$ cat config.mk
export PLATFORM = asap7
export DESIGN_NAME = core_wb_arbiter_flat
export DESIGN_NICKNAME = d
export VERILOG_FILES = /design/src/rtl/core_wb_arbiter_if.sv /design/src/rtl/core_wb_arbiter.sv /design/src/flat_wrapper.sv
export SDC_FILE = /design/constraint.sdc
export NUM_CORES = 1
export LEC_CHECK = 0
export ABC_CLOCK_PERIOD_IN_PS = 585
export BUFFER_PORTS_ARGS = -buffer_cell BUFx4_ASAP7_75t_R
export CORE_MARGIN = 1
export CORE_UTILIZATION = 59
export CORNER = TC
export CTS_CLUSTER_SIZE = 20
export DETAILED_ROUTE_END_ITERATION = 8
export PLACE_DENSITY = 0.82
export SYNTH_ARGS = -nofsm -noshare
export SYNTH_HDL_FRONTEND = slang
export SYNTH_SLANG_ARGS = --single-unit
$ cat constraint.sdc
# times in ps, capacitances in fF
create_clock -name clk -period 585 [get_ports clk]
set_input_delay 87.75 -clock clk [delete_from_list [all_inputs] [get_ports clk]]
set_output_delay 87.75 -clock clk [all_outputs]
set_load 1 [all_outputs]
$ cat src/rtl/core_wb_arbiter_if.sv
// Bundle between the producer channels, the write-back arbiter and the
// register file write ports. The arbiter uses the slave modport; the
// producer/register-file side uses the master modport.
interface core_wb_arbiter_if #(
  parameter int REG_W  = 5,
  parameter int WORD_W = 32
);
  localparam int NUM_GPREGS = 1 << REG_W;

  // producer channels, index 0 has the highest priority
  logic [3:0]             in_valid;
  logic [3:0]             in_ready;
  logic [3:0][REG_W-1:0]  in_rd;
  logic [3:0][WORD_W-1:0] in_value;

  // register file write ports
  logic [REG_W-1:0]  wr_r_a, wr_r_b, wr_r_c;
  logic              wr_enable_a, wr_enable_b, wr_enable_c;
  logic [WORD_W-1:0] wr_value_a, wr_value_b, wr_value_c;

  // registers with a write still in flight
  logic [NUM_GPREGS-1:0] pending;

  modport slave (
    input  in_valid, in_rd, in_value,
    output in_ready,
    output wr_r_a, wr_r_b, wr_r_c,
    output wr_enable_a, wr_enable_b, wr_enable_c,
    output wr_value_a, wr_value_b, wr_value_c,
    output pending
  );

  modport master (
    output in_valid, in_rd, in_value,
    input  in_ready,
    input  wr_r_a, wr_r_b, wr_r_c,
    input  wr_enable_a, wr_enable_b, wr_enable_c,
    input  wr_value_a, wr_value_b, wr_value_c,
    input  pending
  );
endinterface

$ cat src/rtl/core_wb_arbiter.sv
// Write-back arbiter: four producer channels, each buffered in a DEPTH-entry
// FIFO, feed up to three register file write ports per cycle from registered
// outputs. Heads are scanned 0..3; a head whose rd matches an earlier pick in
// the same cycle waits, so same-register writes retire in priority order.
// Also exports the pending-write scoreboard for the issue stage.
// Optional feature: define WB_BYPASS_EN to let a beat arriving at an empty
// FIFO compete for a port in its handshake cycle.
module core_wb_arbiter #(
  parameter int DEPTH  = 2,
  parameter int REG_W  = 5,
  parameter int WORD_W = 32
) (
  input logic               clk,
  input logic               rst,
  core_wb_arbiter_if.slave  bus
);
  localparam int NCH        = 4;
  localparam int NPORT      = 3;
  localparam int PTR_W      = $clog2(DEPTH);
  localparam int CNT_W      = PTR_W + 1;
  localparam int NUM_GPREGS = 1 << REG_W;

  logic [REG_W-1:0]  mem_rd  [NCH][DEPTH];
  logic [WORD_W-1:0] mem_val [NCH][DEPTH];
  logic [PTR_W-1:0]  rptr    [NCH];
  logic [PTR_W-1:0]  wptr    [NCH];
  logic [CNT_W-1:0]  count   [NCH];

  logic [NCH-1:0]    ready, accept, cand_valid, sel, pop, push;
  logic [REG_W-1:0]  cand_rd  [NCH];
  logic [WORD_W-1:0] cand_val [NCH];

  logic [NPORT-1:0]  nxt_en, out_en;
  logic [REG_W-1:0]  nxt_rd  [NPORT];
  logic [REG_W-1:0]  out_rd  [NPORT];
  logic [WORD_W-1:0] nxt_val [NPORT];
  logic [WORD_W-1:0] out_val [NPORT];
  logic [1:0]        nsel;
  logic              hit;

  logic [NUM_GPREGS-1:0] pend;
  logic [PTR_W-1:0]      off;

  // Handshake: ready is a pure function of the FIFO count; R0 beats are
  // acknowledged but never stored.
  always_comb begin
    for (int i = 0; i < NCH; i++) begin
      ready[i]  = count[i] != CNT_W'(DEPTH);
      accept[i] = bus.in_valid[i] && ready[i] && (bus.in_rd[i] != '0);
    end
  end

  assign bus.in_ready = ready;

  // Candidate per channel: the FIFO head, or the incoming beat when bypassing.
  always_comb begin
    for (int i = 0; i < NCH; i++) begin
      // NOTE: every output gets a default before any conditional override, so no latch is inferred.
      cand_valid[i] = count[i] != '0;
      cand_rd[i]    = mem_rd[i][rptr[i]];
      cand_val[i]   = mem_val[i][rptr[i]];
`ifdef WB_BYPASS_EN
      if (count[i] == '0 && accept[i]) begin
        cand_valid[i] = 1'b1;
        cand_rd[i]    = bus.in_rd[i];
        cand_val[i]   = bus.in_value[i];
      end
`endif
    end
  end

  // Priority scan: pick up to three candidates with distinct rd, packed onto ports a, b, c.
  always_comb begin
    // NOTE: blocking assignments here so later iterations see earlier picks; flops use <= only.
    sel    = '0;
    nsel   = '0;
    hit    = 1'b0;
    nxt_en = '0;
    for (int p = 0; p < NPORT; p++) begin
      nxt_rd[p]  = '0;
      nxt_val[p] = '0;
    end
    for (int i = 0; i < NCH; i++) begin
      hit = 1'b0;
      for (int j = 0; j < NCH; j++) begin
        if (j < i && sel[j] && cand_rd[j] == cand_rd[i]) hit = 1'b1;
      end
      if (cand_valid[i] && nsel != 2'(NPORT) && !hit) begin
        sel[i]        = 1'b1;
        nxt_en[nsel]  = 1'b1;
        nxt_rd[nsel]  = cand_rd[i];
        nxt_val[nsel] = cand_val[i];
        nsel          = nsel + 2'd1;
      end
    end
  end

  // A selected FIFO head pops; a beat selected straight from the input never enters the FIFO.
  always_comb begin
    for (int i = 0; i < NCH; i++) begin
      pop[i]  = sel[i] && (count[i] != '0);
      push[i] = accept[i] && !(sel[i] && (count[i] == '0));
    end
  end

  // FIFO pointers and occupancy; pointers wrap naturally since DEPTH is a power of two.
  always_ff @(posedge clk) begin
    if (rst) begin
      for (int i = 0; i < NCH; i++) begin
        rptr[i]  <= '0;
        wptr[i]  <= '0;
        count[i] <= '0;
      end
    end else begin
      for (int i = 0; i < NCH; i++) begin
        if (push[i]) wptr[i] <= wptr[i] + PTR_W'(1);
        if (pop[i])  rptr[i] <= rptr[i] + PTR_W'(1);
        count[i] <= count[i] + CNT_W'(push[i]) - CNT_W'(pop[i]);
      end
    end
  end

  // FIFO storage writes.
  // NOTE: storage is not reset; entry validity comes solely from rptr/count.
  always_ff @(posedge clk) begin
    for (int i = 0; i < NCH; i++) begin
      if (push[i]) begin
        mem_rd[i][wptr[i]]  <= bus.in_rd[i];
        mem_val[i][wptr[i]] <= bus.in_value[i];
      end
    end
  end

  // Output stage, reloaded every cycle; unused ports carry zeros.
  always_ff @(posedge clk) begin
    if (rst) begin
      out_en <= '0;
      for (int p = 0; p < NPORT; p++) begin
        out_rd[p]  <= '0;
        out_val[p] <= '0;
      end
    end else begin
      out_en <= nxt_en;
      for (int p = 0; p < NPORT; p++) begin
        out_rd[p]  <= nxt_rd[p];
        out_val[p] <= nxt_val[p];
      end
    end
  end

  assign bus.wr_enable_a = out_en[0];
  assign bus.wr_enable_b = out_en[1];
  assign bus.wr_enable_c = out_en[2];
  assign bus.wr_r_a      = out_rd[0];
  assign bus.wr_r_b      = out_rd[1];
  assign bus.wr_r_c      = out_rd[2];
  assign bus.wr_value_a  = out_val[0];
  assign bus.wr_value_b  = out_val[1];
  assign bus.wr_value_c  = out_val[2];

  // Scoreboard: every live FIFO entry plus every enabled output port marks its rd.
  always_comb begin
    pend = '0;
    off  = '0;
    for (int i = 0; i < NCH; i++) begin
      for (int j = 0; j < DEPTH; j++) begin
        off = PTR_W'(j) - rptr[i];
        if (CNT_W'(off) < count[i]) pend[mem_rd[i][j]] = 1'b1;
      end
    end
    for (int p = 0; p < NPORT; p++) begin
      if (out_en[p]) pend[out_rd[p]] = 1'b1;
    end
  end

  assign bus.pending = pend;

endmodule
$ cat src/flat_wrapper.sv
// flat-port wrapper written by rule: the top's interface ports become plain ports
module core_wb_arbiter_flat 
#(
  parameter int DEPTH  = 2,
  parameter int REG_W  = 5,
  parameter int WORD_W = 32
)
  (clk, rst, bus_in_valid, bus_in_rd, bus_in_value, bus_in_ready, bus_wr_r_a, bus_wr_r_b, bus_wr_r_c, bus_wr_enable_a, bus_wr_enable_b, bus_wr_enable_c, bus_wr_value_a, bus_wr_value_b, bus_wr_value_c, bus_pending);
  core_wb_arbiter_if #(.REG_W(REG_W), .WORD_W(WORD_W)) bus_i ();
  input logic clk;
  input logic rst;
  input wire logic [$bits(bus_i.in_valid)-1:0] bus_in_valid;
  input wire logic [$bits(bus_i.in_rd)-1:0] bus_in_rd;
  input wire logic [$bits(bus_i.in_value)-1:0] bus_in_value;
  output wire logic [$bits(bus_i.in_ready)-1:0] bus_in_ready;
  output wire logic [$bits(bus_i.wr_r_a)-1:0] bus_wr_r_a;
  output wire logic [$bits(bus_i.wr_r_b)-1:0] bus_wr_r_b;
  output wire logic [$bits(bus_i.wr_r_c)-1:0] bus_wr_r_c;
  output wire logic [$bits(bus_i.wr_enable_a)-1:0] bus_wr_enable_a;
  output wire logic [$bits(bus_i.wr_enable_b)-1:0] bus_wr_enable_b;
  output wire logic [$bits(bus_i.wr_enable_c)-1:0] bus_wr_enable_c;
  output wire logic [$bits(bus_i.wr_value_a)-1:0] bus_wr_value_a;
  output wire logic [$bits(bus_i.wr_value_b)-1:0] bus_wr_value_b;
  output wire logic [$bits(bus_i.wr_value_c)-1:0] bus_wr_value_c;
  output wire logic [$bits(bus_i.pending)-1:0] bus_pending;
  assign bus_i.in_valid = bus_in_valid;
  assign bus_i.in_rd = bus_in_rd;
  assign bus_i.in_value = bus_in_value;
  assign bus_in_ready = bus_i.in_ready;
  assign bus_wr_r_a = bus_i.wr_r_a;
  assign bus_wr_r_b = bus_i.wr_r_b;
  assign bus_wr_r_c = bus_i.wr_r_c;
  assign bus_wr_enable_a = bus_i.wr_enable_a;
  assign bus_wr_enable_b = bus_i.wr_enable_b;
  assign bus_wr_enable_c = bus_i.wr_enable_c;
  assign bus_wr_value_a = bus_i.wr_value_a;
  assign bus_wr_value_b = bus_i.wr_value_b;
  assign bus_wr_value_c = bus_i.wr_value_c;
  assign bus_pending = bus_i.pending;
  core_wb_arbiter #(.DEPTH(DEPTH), .REG_W(REG_W), .WORD_W(WORD_W)) u_core (.clk(clk), .rst(rst), .bus(bus_i));
endmodule
== After elaboration in Yosys (flattened, before gate mapping) ==
Memory sizes are Yosys's and may differ from the RTL's.
Index checks and enable logic that the tools add are counted.
Word-level totals
  output and inout port bits: 150
  logic and storage cells: 389
  input port bits: 154
  bits in writable memories: 423
  register bits after elaboration: 3
  memories kept: 7
Memory list
  u_core.mem_val: words 4, width 64, rd ports 4, clocked after memory_dff 0, wr ports 4, RTL line core_wb_arbiter.sv:24  | logic [WORD_W-1:0] mem_val [NCH][DEPTH];
  u_core.out_val: words 3, width 32, rd ports 3, clocked after memory_dff 0, wr ports 3, RTL line core_wb_arbiter.sv:37  | logic [WORD_W-1:0] out_val [NPORT];
  u_core.mem_rd: words 4, width 10, rd ports 4, clocked after memory_dff 0, wr ports 4, RTL line core_wb_arbiter.sv:23  | logic [REG_W-1:0] mem_rd [NCH][DEPTH];
  u_core.out_rd: words 3, width 5, rd ports 3, clocked after memory_dff 0, wr ports 3, RTL line core_wb_arbiter.sv:35  | logic [REG_W-1:0] out_rd [NPORT];
  u_core.count: words 4, width 2, rd ports 4, clocked after memory_dff 0, wr ports 4, RTL line core_wb_arbiter.sv:27  | logic [CNT_W-1:0] count [NCH];
  u_core.rptr: words 4, width 1, rd ports 4, clocked after memory_dff 0, wr ports 4, RTL line core_wb_arbiter.sv:25  | logic [PTR_W-1:0] rptr [NCH];
  +1 memories
Cells by class
  reductions and logical operators: 72
  magnitude comparators: 54
  add/sub/neg operators: 26
  muxes and demuxes: 174
  bitwise gates (word level): 42
  equality and inequality tests: 13
Operators by type and width (count)
  $mux 32: 34
  $or 32x32->32: 10
  $bwmux 96: 3
  $mux 96: 3
  $mux 64: 4
  $demux 32 s2: 3
  $demux 32 s1: 4
  $mux 5: 23
  $lt 5x6->1 const B: 11
  $mux 1: 60
  $demux 1 s5: 11
  $ge 5x1->1 const B: 11
  $logic_and 1x1->1: 53
  $bwmux 15: 3
  $mux 15: 3
  $mux 10: 4
  $demux 5 s2: 3
  $eq 5x5->1: 6
  $demux 5 s1: 4
  $reduce_bool 5->1: 4
  $or 1x1->1: 18
  $ge 2x2->1 const B: 8
  $lt 1x2->1: 8
  $not 1->2: 8
  other kinds (25): 82

== Logic depth before layout (Yosys ltp) ==
Gate-level depths: netlist of run 1.
An unclocked memory read counts as a cell.
  word-level depth: 28
  gate-level depth with buffers: 12
  gate-level depth less buffers: 8

== Least setup slack after synthesis of run 1 ==
Ideal clock, no wire load.
  path kind: register to register
  start point: memory u_core.rptr[1] (netlist bit)
  end point: memory u_core.out_val[0][10]
  arrival: 409.9 ps
  path slack: 154.9 ps
  path buffers: 4
  stages on the path, launching flop included: 13
  setup time: 20.2 ps
  path through: DFFHQNx1 BUFx6f AND2x2 AO21x2 XOR2x2 OR4x2 OA21x2 BUFx6f AOI21x1 AND3x1 BUFx2 BUFx2 AO22x1
RTL lines (RTL line)
  from (decl): core_wb_arbiter.sv:25
  to (decl): core_wb_arbiter.sv:37

==> run_results.csv, run 1 <==
group,metric,value,unit
run_status,status,"completed",
timing,fin_setup_tns,0,ps
setup_path,reg2reg_from,"u_core.rptr[0]",
hold_path,min_path_cells,2,
clocking,postCtsSetupRepairBufs,0,
synth,synth_comb_area_leader,"compound AO/OA/AOI/OAI gates",
drt,dr.pass1.iters,4,
clocking,cts-resized-gates,1,
layout,drive_above_1_share,0.253,
synth,synth_warnings,3,
timing,timing.final.max_slew_violations,0,
global_route,grt_max_degree,87,
global_route,busiest_layer,"M3",
drt,wire_per_inst,3.11,um
power,power.leakage,314,nW
synth,synthFlopType,"DFFHQNx1",
layout,stdcell_count,2882,
timing,fmax,1780,MHz
floorplanning,start_util,0.599,
setup_path,r2r_cells,8,
floorplanning,chipWidth,25.3,um
synth,ys_async_sr_fraction,0,
run,maxCapViolations,0,
power,power.density,9780,mW/mm2
power,irDropWorstVdd,3.64,mV
synth,synthCells,2530,
timing,finalCriticalPeriod,561,ps
floorplanning,dieArea,638,um2
layout,antenna_cells,0,
timing,rsz0062_at_grt,"false",
synth,synth_fa_ha_area_frac,0,
clocking,cts.clk_slew.worst_paths,19,ps
timing,slew_headroom,0.208,
synth,synth_compound_area_frac,0.289,
synth,avgSynthCellArea,0.126,um2
hold_path,hp-class,"in2reg",
global_route,grt.total_usage,0.162,
layout,final-seq-area,124,um2
drt,drt_iter0_markers,879,
global_route,m3_usage,0.355,
clocking,insertion_delay,98,ps
hold_path,hp-start,"bus_in_value[61]",
setup_path,start_kind,"flip-flop",
synth,synth.area.top_cells,"DFFHQNx1 (39%), AO21x1 (9.6%), NOR2x1 (8.9%), AO32x1 (4.6%), BUFx2 (4.4%)",
clocking,max-clock-path-buffers,3,
clocking,ctsHoldBuffers,0,
layout,area_growth,10.7,%
timing,finalClockSkew,11.5,ps
floorplanning,pin_count,304,
setup_path,cpMostUsedCell,"BUFx4",
timing,finalCritPeriodShare,0.959,
synth,synthSimpleGateAreaFrac,0.225,
synth,synth-seq-area-share,0.389,
setup_path,slowest_delay,78,ps
synth,synth_top_area_frac,0.389,
global_route,gr-usage-m2,0.320,
clocking,cts_max_level,1,
clocking,clockRootBuffer,"BUFx8",
layout,multi_input_area,169,um2
place,io_buffers,303,
hold_path,hold_path_end,"u_core.mem_val[1][61]",
synth,synth_xor_xnor_area_share,0.0161,
global_route,grt_pass1_vias,23070,
floorplanning,core_area,533,um2
drt,via_per_inst,8.94,
setup_path,critPathKind,"reg2out",
synth,synth_nets,2684,
place,dp_hpwl,6730,um
setup_path,crit_path_end_kind,"primary output",
setup_path,reg2reg_to,"u_core.out_val[0][72]",
setup_path,cp_cell_sequence,"BUFx4 -> AO21x1 -> AND3x1 -> AO32x1 -> OR5x1 -> OR4x1 -> BUFx4",
drt,vias,25757,
drt,ant_nets,0,
floorplanning,die_h,25.3,um
synth,synth_cell_types,38,
clocking,cts-buffers-inserted,25,
global_route,overflow,0,
setup_path,required,497,ps
setup_path,cp_max_fo,65,
timing,tightest_slew,253,ps
timing,finalHoldViolations,0,
global_route,grt_pass1_wl,13100,um
place,dp_cells,2844,
timing,finalSetupViolCount,0,
clocking,cts_tree,"done",
floorplanning,rows,85,
synth,synth-seq-cells,426,
place,gp_congestion,0.678,
setup_path,crit_slowest_cell,"DFFHQNx2",
drt,drc,0,
layout,fillers,2702,
global_route,gr-usage-m4,0.0510,
setup_path,r2r_slack,63,ps
synth,synth_largest_area_cell,"DFFHQNx1",
clocking,clkSinkCount,426,
layout,final_nets,2855,
synth,syn-cell-area,319,um2
setup_path,crit_arrival,473,ps
drt,routed_wirelength,8960,um
sequential cells by signal, indices dropped and copies added, names as in the netlist:
signal / flops
u_core.out_val: 96
u_core.out_rd: 15
u_core.out_en: 3
u_core.count: 8
u_core.wptr: 4
u_core.rptr: 4
u_core.mem_val: 256
u_core.mem_rd: 40
critical path: cells and delay by family, from the launching register on:
kind                   cells  cell delay [ps]
buffers and inverters      2               89
and+or+nand+nor            3              121
DFF                        1               78
AOI/OAI and AO/OA          2               87
metal layers:
layer	wire length, um	part of all wire
M4	1270	0.14
M3	4530	0.51
M5	576	0.064
M6	8	0.00089
M2	2570	0.29
M7	6	0.00067
metrics by stage:
stage,power (mW),worst slack [ps],area (um2),utilization,hold slack [ps]
CTS,3.43,6.96,353,0.663,13.7
finish,3.46,23.8,353,0.663,17.1
floorplan,2.55,155,319,-,68.5
global placement,2.84,106,344,0.646,70.4
detailed placement,2.86,92.9,344,0.646,70.2
global route,3.53,3.83,353,0.663,11.9
power by group:
part	leakage [nW]	internal [mW]	switching, mW
Clock	13.3	0.302	0.294
Sequential	96.9	1.24	0.210
Combinational	204	0.675	0.731
Total	314	2.22	1.23
Yosys cell counts, types with 27 or more instances:
cell      count
AND3x1      102
INVx1       238
AO32x1      127
NOR2x1      323
AOI21x1      69
AO21x1      350
OR3x1        67
OA211x2      37
OR2x2        33
BUFx2       193
DFFHQNx1    426
OA21x2       27
OR4x1        37
AO222x2      40
NAND2x1      60
AND2x2      117
AND4x1       38
AO22x1       67
AO221x1      50
OAI21x1      37
how the worst max path moves through the flow:
stage	slack (ps)	startpoint	end
after global placement	106	u_core.rptr[3]	bus_pending[2]
final	24	u_core.rptr[3]	bus_pending[2]
after global routing	4	u_core.rptr[3]	bus_pending[2]
after CTS	7	u_core.rptr[3]	bus_pending[2]
after floorplan	155	u_core.rptr[1]	u_core.out_val[0][10]
after detailed placement	93	u_core.rptr[0]	u_core.out_val[0][70]
layout make-up:
type / count / share of cell area
clock buffers: 36 / 0.0241
well taps: 170 / 0.0140
clock inverters: 2 / 0.00140
repair buffers: 346 / 0.100
multi-input cells: 1663 / 0.479
inverters: 239 / 0.0298
flip-flops and latches: 426 / 0.352
logic make-up (layout without fill, tap and decap cells):
group / after synthesis / count (layout)
simple gates: 799 / 799
flops: 426 / 426
xor+xnor: 32 / 32
compound gates: 832 / 832
buf+inv: 441 / 623
cells in the final DEF (no fill, tap or decap), types with 4 or more instances in the layout:
| master | n |
|---|---|
| XOR2x2 | 11 |
| OR4x1 | 37 |
| OR2x2 | 33 |
| BUFx16f | 22 |
| AO21x2 | 4 |
| NOR2x1 | 323 |
| AND2x2 | 117 |
| AO21x1 | 350 |
| OAI22x1 | 12 |
| AOI21x1 | 69 |
| BUFx4 | 304 |
| OA211x2 | 37 |
| OR5x1 | 16 |
| AO222x2 | 40 |
| AO22x1 | 67 |
| OR3x1 | 67 |
| OAI21x1 | 37 |
| AND4x1 | 38 |
| BUFx3 | 33 |
| BUFx6f | 8 |
| BUFx2 | 10 |
| AND3x1 | 102 |
| INVx1 | 235 |
| AOI22x1 | 4 |
| DFFHQNx1 | 425 |
| XNOR2x2 | 20 |
| NAND2x1 | 60 |
| AO32x1 | 127 |
| AO221x1 | 50 |
| OA21x2 | 27 |
| NAND3x1 | 4 |
Power figures use the tool's default switching activity.
==> run 2: changes to the inputs <==
--- a/config.mk
+++ b/config.mk
@@ -7,12 +7,14 @@
 export LEC_CHECK = 0
 export ABC_CLOCK_PERIOD_IN_PS = 585
 export BUFFER_PORTS_ARGS = -buffer_cell BUFx4_ASAP7_75t_R
+export CELL_PAD_IN_SITES_DETAIL_PLACEMENT = 0
+export CELL_PAD_IN_SITES_GLOBAL_PLACEMENT = 1
 export CORE_MARGIN = 1
-export CORE_UTILIZATION = 59
+export CORE_UTILIZATION = 47
 export CORNER = TC
 export CTS_CLUSTER_SIZE = 20
 export DETAILED_ROUTE_END_ITERATION = 8
-export PLACE_DENSITY = 0.82
+export PLACE_DENSITY = 0.83
 export SYNTH_ARGS = -nofsm -noshare
 export SYNTH_HDL_FRONTEND = slang
 export SYNTH_SLANG_ARGS = --single-unit
==> run 2 against run 1 <==
  * Utilization decreased by 14 points
  * Critical path depth increased by 2
  * Critical endpoint is now bus_pending[28]
  * Critical path type unchanged
  * Clock skew decreased by 0.43 ps
  * Sequential power about the same
  * Non-clock buffer count decreased by 9
  * First-iteration DRC count decreased by 2.8%
  * Highest routed layer unchanged
  * Cell count increased by 2.2%
  * Wire length increased by 4.7%
  * Largest power group unchanged
==> run_results.csv, run 2 (synthesis results as in run 1) <==
group,metric,value,unit
timing,rsz0062_at_grt,"false",
layout,final_cell_mix,"DFFHQNx1 (425), AO21x1 (350), NOR2x1 (323)",
layout,largest_register_ffs,256,
power,power.density,9740,mW/mm2
global_route,busiest_layer,"M3",
drt,routed_wirelength,9390,um
setup_path,cp_cell_sequence,"INVx1 -> AO21x1 -> AND3x1 -> INVx1 -> OR4x1 -> AND4x1 -> AND4x1 -> NAND2x1 -> BUFx4",
clocking,clkSinkCount,426,
setup_path,start_kind,"flip-flop",
global_route,grt.total_usage,0.137,
floorplanning,pin_count,304,
power,irDropWorstVdd,3.78,mV
floorplanning,dieArea,787,um2
setup_path,required,497,ps
setup_path,critPathCapture,"bus_pending[28]",
power,power.leakage,312,nW
timing,finalSetupViolCount,0,
drt,via_per_inst,8.60,
run_status,status,"completed",
clocking,cts-resized-gates,0,
timing,tightest_slew,233,ps
setup_path,crit_slowest_cell,"DFFHQNx2",
timing,whs,16.4,ps
clocking,max-clock-path-buffers,3,
hold_path,hp-class,"in2reg",
floorplanning,start_util,0.473,
setup_path,crit_path_end_kind,"primary output",
setup_path,critPathKind,"reg2out",
setup_path,cp_max_fo,10,
timing,timing.final.max_slew_violations,0,
clocking,clockRootBuffer,"BUFx8",
setup_path,crit_cells,9,
place,dp_hpwl,7130,um
drt,dr.pass1.iters,5,
layout,final_common_cell,"DFFHQNx1",
global_route,gr-usage-m4,0.0396,
clocking,insertion_delay,98,ps
drt,drt_iter0_markers,854,
drt,wire_per_inst,3.19,um
place,gp_congestion,0.725,
setup_path,crit_family,"simple AND/OR/NAND/NOR gates",
global_route,grt_max_degree,74,
clocking,cts_max_level,1,
layout,stdcell_count,2944,
timing,finalCriticalPeriod,543,ps
global_route,m3_usage,0.292,
setup_path,r2r_slack,71,ps
setup_path,reg2reg_from,"u_core.rptr[0]",
power,finalPower,3.45,mW
timing,finalCritPeriodShare,0.929,
clocking,ctsHoldBuffers,0,
layout,fillers,3497,
setup_path,crit_arrival,455,ps
timing,slew_headroom,0.271,
global_route,grt_pass1_vias,22231,
floorplanning,core_area,675,um2
floorplanning,die_h,28.1,um
global_route,gr-usage-m2,0.287,
setup_path,reg2reg_to,"u_core.out_val[0][69]",
global_route,overflow,0,
clocking,cts_tree,"done",
drt,ant_nets,0,
global_route,grt_pass1_wl,13500,um
timing,finalClockSkew,11.0,ps
setup_path,startpoint,"u_core.rptr[3]",
place,io_buffers,303,
place,dp_cells,2906,
layout,area_growth,10.9,%
run,maxCapViolations,0,
floorplanning,chipWidth,28.1,um
setup_path,r2r_cells,8,
timing,fin_setup_tns,0,ps
timing,fmax,1840,MHz
clocking,cts-buffers-inserted,25,
setup_path,slowest_delay,78,ps
floorplanning,rows,96,
layout,fin_util,0.525,
timing,finalHoldViolations,0,
setup_path,crit_buf_inv,3,
layout,drive_above_1_share,0.250,
clocking,cts.clk_slew.worst_paths,16,ps
clocking,postCtsSetupRepairBufs,0,
layout,antenna_cells,0,
drt,vias,25322,
layout,final_nets,2846,
drt,drc,0,
[run 2: cell count changes in the layout (fill, tap and decap cells not counted), sizes merged]
cell,previous run,this run
BUF,382,372
CKINVDC,1,0
INV,240,242
[run 2: power breakdown]
group	switching (mW)	internal [mW]	total, mW
clock	0.296	0.297	0.593
combinational	0.725	0.670	1.40
sequential	0.217	1.24	1.46
[run 2: stage by stage]
| stage | setup WS, ps | cell area [um2] |
|---|---|---|
| floorplan | 155 | 319 |
| global placement | 99.6 | 345 |
| global route | 27.7 | 354 |
| detailed placement | 93.4 | 345 |
| CTS | 44.4 | 354 |
| finish | 41.8 | 354 |
[run 2: layer usage]
metal,wire length [um],part of all wire
M2,3010,0.32
M3,4690,0.50
M4,1160,0.12
M5,498,0.053
M6,10,0.0011
M7,21,0.0022
[run 2: worst min-delay path by stage]
| stage | from | endpoint | slack [ps] | cells past startpoint |
|---|---|---|---|---|
| 2_1_floorplan | u_core.mem_val[2][55] | u_core.mem_val[2][55] | 68 | 2 |
| 3_3_place_gp | u_core.mem_val[2][33] | u_core.mem_val[2][33] | 70 | 2 |
| 3_5_place_dp | u_core.mem_val[2][60] | u_core.mem_val[2][60] | 70 | 2 |
| 4_1_cts | rst | u_core.count[0][0] | 12 | 2 |
| 5_1_grt | rst | u_core.count[0][0] | 12 | 2 |
| 6_report | rst | u_core.count[0][0] | 16 | 2 |
[run 2: cell type report]
| class | instances | area, um2 | area share |
|---|---|---|---|
| inverters | 239 | 10.5 | 0.0297 |
| multi-input cells | 1663 | 169 | 0.478 |
| repair buffers | 337 | 34.5 | 0.0974 |
| clock inverters | 3 | 0.335 | 0.000947 |
| well taps | 241 | 7.03 | 0.0198 |
| flip-flops and latches | 426 | 124 | 0.351 |
| clock buffers | 35 | 8.35 | 0.0236 |
